[config.mk]
export PLATFORM = asap7
export DESIGN_NAME = uart_tx_frame
export DESIGN_NICKNAME = d
export VERILOG_FILES = /design/src/rtl/uart_tx_frame.sv
export SDC_FILE = /design/constraint.sdc
export NUM_CORES = 1
export LEC_CHECK = 0
export BUFFER_PORTS_ARGS = -buffer_cell BUFx2_ASAP7_75t_R
export CAP_MARGIN = 20
export CORE_MARGIN = 1
export CORE_UTILIZATION = 60
export CORNER = BC
export CTS_BUF_LIST = BUFx8_ASAP7_75t_R
export DETAILED_ROUTE_END_ITERATION = 16
export PLACE_DENSITY_LB_ADDON = 0.3
export SYNTH_ARGS = -nofsm -noshare
export SYNTH_HDL_FRONTEND = slang
export SYNTH_SLANG_ARGS = --single-unit
[constraint.sdc]
# times in ps, capacitances in fF
create_clock -name clk -period 290 [get_ports clk]
set_clock_uncertainty 20 [all_clocks]
set_input_delay 14.5 -clock clk [delete_from_list [all_inputs] [get_ports clk]]
set_output_delay 14.5 -clock clk [all_outputs]
set_load 5 [all_outputs]
[src/rtl/uart_tx_frame.sv]
// uart_tx_frame: configurable UART transmitter (start, DATA_BITS LSB-first,
// optional parity, 1-2 stop bits) with a valid/ready input handshake and an
// internal baud divider. Back-to-back frames are accepted in the last clock
// of the final stop bit, so the line never idles between streamed words.
module uart_tx_frame #(
    parameter int unsigned DATA_BITS    = 8,
    parameter int unsigned CLKS_PER_BIT = 16,
    parameter int unsigned PARITY       = 0,   // 0 none, 1 odd, 2 even
    parameter int unsigned STOP_BITS    = 1
) (
    input  logic                 clk,
    input  logic                 rst,
    input  logic                 tx_valid,
    output logic                 tx_ready,
    input  logic [DATA_BITS-1:0] tx_data,
    output logic                 tx,
    output logic                 tx_busy,
    output logic                 tx_done
);

    localparam int unsigned BAUD_W = $clog2(CLKS_PER_BIT);
    // Bit counter covers both data bits and stop bits (STOP_BITS <= 2 < DATA_BITS).
    localparam int unsigned BIT_W  = $clog2(DATA_BITS + 1);

    localparam logic [BAUD_W-1:0] BAUD_LAST = BAUD_W'(CLKS_PER_BIT - 1);
    localparam logic [BIT_W-1:0]  DATA_LAST = BIT_W'(DATA_BITS - 1);
    localparam logic [BIT_W-1:0]  STOP_LAST = BIT_W'(STOP_BITS - 1);

    typedef enum logic [2:0] {IDLE, START, DATA, PAR, STOP} state_t;

    state_t                state, state_d;
    logic [BAUD_W-1:0]     baud_cnt, baud_d;
    logic [BIT_W-1:0]      bit_cnt, bit_d;
    logic [DATA_BITS-1:0]  shreg, shreg_d;
    logic                  par_bit, par_d;
    logic                  tx_d;
    logic                  baud_end;
    logic                  last_stop;
    logic                  hs;

    assign baud_end  = (baud_cnt == BAUD_LAST);
    assign last_stop = (state == STOP) && baud_end && (bit_cnt == STOP_LAST);

    // Ready and done come from registered state only, never from tx_valid.
    assign tx_ready = (state == IDLE) || last_stop;
    assign tx_done  = last_stop;
    assign tx_busy  = (state != IDLE);
    assign hs       = tx_valid && tx_ready;

    // Next-state, counters, shift register and the next line level.
    always_comb begin
        state_d = state;
        baud_d  = baud_cnt;
        bit_d   = bit_cnt;
        shreg_d = shreg;
        par_d   = par_bit;
        tx_d    = 1'b1;

        unique case (state)
            IDLE: ;
            START: begin
                if (baud_end) begin
                    baud_d  = '0;
                    bit_d   = '0;
                    state_d = DATA;
                end else begin
                    baud_d = baud_cnt + BAUD_W'(1);
                end
            end
            DATA: begin
                if (baud_end) begin
                    baud_d  = '0;
                    shreg_d = shreg >> 1;
                    if (bit_cnt == DATA_LAST) begin
                        bit_d   = '0;
                        state_d = (PARITY != 0) ? PAR : STOP;
                    end else begin
                        bit_d = bit_cnt + BIT_W'(1);
                    end
                end else begin
                    baud_d = baud_cnt + BAUD_W'(1);
                end
            end
            PAR: begin
                if (baud_end) begin
                    baud_d  = '0;
                    bit_d   = '0;
                    state_d = STOP;
                end else begin
                    baud_d = baud_cnt + BAUD_W'(1);
                end
            end
            STOP: begin
                if (baud_end) begin
                    baud_d = '0;
                    if (bit_cnt == STOP_LAST) begin
                        bit_d   = '0;
                        state_d = IDLE;
                    end else begin
                        bit_d = bit_cnt + BIT_W'(1);
                    end
                end else begin
                    baud_d = baud_cnt + BAUD_W'(1);
                end
            end
            default: state_d = IDLE;
        endcase

        // A handshake overrides everything, including the last stop clock.
        if (hs) begin
            shreg_d = tx_data;
            par_d   = (PARITY == 2) ? ^tx_data : ~^tx_data;
            state_d = START;
            baud_d  = '0;
            bit_d   = '0;
        end

        // Line level is derived from the upcoming state so tx is a clean flop.
        unique case (state_d)
            START:   tx_d = 1'b0;
            DATA:    tx_d = shreg_d[0];
            PAR:     tx_d = par_d;
            default: tx_d = 1'b1;
        endcase
    end

    // State, counters, data and line register.
    always_ff @(posedge clk or posedge rst) begin
        if (rst) begin
            state    <= IDLE;
            baud_cnt <= '0;
            bit_cnt  <= '0;
            shreg    <= '0;
            par_bit  <= 1'b0;
            tx       <= 1'b1;
        end else begin
            state    <= state_d;
            baud_cnt <= baud_d;
            bit_cnt  <= bit_d;
            shreg    <= shreg_d;
            par_bit  <= par_d;
            tx       <= tx_d;
        end
    end

endmodule

==> results by group <==
Clocking
  – CTS H-tree lvls: 1
  – Post-CTS sizing: 0
  – CTS Hold Bufs: 20
  – CTS Buffer Depth: 2
  – Clock slew at the register clock pins of the worst setup and hold paths: between 10 and 15 ps
  – Clk sinks: 21
  – Clock latency on the worst-skew pair: between 30 and 40 ps
  – CTS tree: done
  – Root Buffer: BUFx8
  – Number of setup buffers added after CTS: 0
  – CTS buffer count: 3

Pwr
  – Leak: approximately 13 nW
  – Clock share of power: 0.473
  – Gate power share: 0.147
  – Psw: roughly 0.047 mW
  – Sw frac: 0.2627
  – Peak VDD IR: 0.005989 V
  – Pwr/cell area: around 7500 mW/mm2
  – Sequential Power Share: 0.381
  – Final Power: 0.1773 mW
  – Power Internal: roughly 0.13 mW

Timing
  – Setup total negative slack: 0 ps
  – Post-route minimum period: around 250 ps
  – Tcrit/Tclk final: 0.8785
  – Final hold vios: 0
  – Worst-Margin Slew: roughly 130 ps
  – RSZ-0062 raised after global routing: no
  – # setup viols final: 0
  – Max-slew headroom: 0.6035
  – F_max: just under 4000 MHz
  – Max Slew Vio Count: 0

Critical path
  – Slowest stage delay, CP: between 50 and 60 ps
  – CP delay by family, top: simple AND/OR/NAND/NOR gates
  – Worst r2r path cells: 6
  – Critical path launch point type: register
  – Worst Path Max Fanout: 10
  – Setup slack, reg-to-reg: roughly 35 ps
  – CP Data Arrival Time: about 260 ps
  – CP Capture Type: register
  – Crit-path cells: OR4x2 -> OR4x1 -> NAND2x1 -> AND3x1 -> AO21x1 -> BUFx2
  – Reg2reg end: shreg[0]$_DFF_PP0_
  – Crit Reg-Reg Startpoint: baud_cnt[0]$_DFFE_PP0P_
  – CP bufs+invs: 1
  – Worst Setup Path Type: reg2reg
  – CP max stage cell: OR4x1
  – Worst EP required: between 200 and 300 ps

Global route
  – Vias in the first global route: between 1000 and 1500
  – Total grt overflow: 0
  – Largest net degree at the start of global routing: 22
  – Global-route wire length before repair: roughly 640 um
  – All-Layer GR Usage: 0.08552

Floorplanning
  – Die Span X: around 7.6 um
  – Die Ht: about 7.6 um
  – IO Count: 15
  – FP Rows: 20
  – Die area: just under 60 um2
  – Initial Util: 0.6298
  – Core area: 30.33 um2

Detailed routing
  – Vias: between 1000 and 1500
  – Routed wire length: between 300 and 400 um
  – First drt pass iteration count: 3
  – First DRT Iteration DRCs: 48
  – DR vias/cell: approximately 6.4
  – Antenna-violating nets left: 0
  – # DRC: 0
  – Average wire per standard cell: approximately 1.7 um

Layout
  – Fill cells: roughly 130
  – Layout Utilization: 0.7837
  – Share of layout cells above drive strength 1: 0.3439
  – Final Instance Count excl. Fillers: 229
  – # diodes: 0
  – Design Area, Final: 23.77 um2
  – Nets: roughly 200
  – P&R area growth vs syn: 24.43%

Logic synthesis
  – Seq/Total Area, Yosys: 0.4168
  – Ys Warns: 1
  – Synth Flop Type: DFFASRHQNx1
  – Synth Cell Area: approximately 19 um2
  – Yosys reg bits: 21
  – Library cells used by synthesis: 25
  – Count leader, synth: DFFASRHQNx1
  – Async SR Flop Fraction: 1.000
  – Syn Inst Count: around 140
  – Share of the synthesized area in the top cell type: 0.4168
  – Top cells by area, synth: DFFASRHQNx1, XNOR2x2, NAND2x1, AO21x1, AND3x1
  – Mean Syn Cell Area: 0.1415 um2
  – Synth top cells by count: DFFASRHQNx1, INVx1, NAND2x1, AO21x1
  – Cell taking the most area after synthesis: DFFASRHQNx1

Min path
  – Hold WC Path Type: in2async

Place
  – # port buffers: 14
  – RePlAce Congestion: roughly 0.47
  – DP Area: 21.72 um2
  – DP HPWL: approximately 260 um
  – Cell count after placement: 205

Flow run
  – MaxCap Viol Count: 0

Run status
  – Status: completed
==> placed cells by master, fill, tap and decap left out, types with 4 or more instances in the layout <==
master and count:
NOR2x1 10, TIEHIx1 21, NAND2x1 12, AND3x1 10, BUFx2 34, AO21x1 11, INVx1 20, OAI22x1 4
AO221x1 6, DFFASRHQNx1 21, AND2x2 9, XNOR2x2 8
==> tightest hold or removal path, stage by stage <==
cell and delay (ps):
BUFx2 10, BUFx2 12, INVx1 47
==> per-stage QoR <==
stage                     hold WS [ps]  setup WS, ps
after floorplan                 -2.584         72.23
after global placement           12.07         52.70
after detailed placement         12.87         49.27
after CTS                        2.274         37.55
after global routing             3.549         29.33
final                           0.3927         35.24
==> worst max path at each step <==
stage,start,to,cells past startpoint
2_1_floorplan,baud_cnt[0]$_DFFE_PP0P_,tx$_DFF_PP1_,6
3_3_place_gp,baud_cnt[0]$_DFFE_PP0P_,tx$_DFF_PP1_,5
3_5_place_dp,baud_cnt[0]$_DFFE_PP0P_,tx$_DFF_PP1_,5
4_1_cts,baud_cnt[0]$_DFFE_PP0P_,shreg[0]$_DFF_PP0_,6
5_1_grt,baud_cnt[0]$_DFFE_PP0P_,shreg[0]$_DFF_PP0_,6
6_report,baud_cnt[0]$_DFFE_PP0P_,shreg[0]$_DFF_PP0_,6
==> kinds of logic after synthesis <==
group           share of synthesized area
buf+inv                           0.07328
simple gates                       0.2206
other cells                      0.002290
xor+xnor                          0.06718
flops                              0.4168
compound gates                     0.2198
==> state kept, by name, summed over array words and instances, names as in the netlist <==
name / flops
baud_cnt: 4
bit_cnt: 4
par_bit: 1
shreg: 8
state: 3
tx: 1
==> layer usage <==
layer | up-vias | routed length, um | GRT usage
M6 | 0 | 0 | 0
M3 | 116 | 219 | 0.1936
M5 | 0 | 19 | 0.03535
M1 | 543 | - | -
M7 | - | 0 | 0
M2 | 786 | 116 | 0.1668
M4 | 29 | 34 | 0.01908
==> layout make-up <==
class,count,area (um2),area share
multi-input cells,88,9.696,0.4080
flip-flops and latches,21,7.961,0.3350
well taps,40,1.166,0.04908
inverters,20,0.8748,0.03681
repair buffers,35,2.566,0.1080
tie cells,21,0.9185,0.03865
clock buffers,3,0.5249,0.02209
clock inverters,1,0.05832,0.002454
==> power groups by stage <==
stage	combinational, mW	sequential (mW)	clock [mW]
6_report	0.0260	0.0675	0.0838
5_1_grt	0.0271	0.0674	0.0872
4_1_cts	0.0255	0.0675	0.0840
3_5_place_dp	0.0201	0.0691	0
3_3_place_gp	0.0198	0.0691	0
2_1_floorplan	0.0152	0.0691	0
Power figures use the tool's default switching activity.
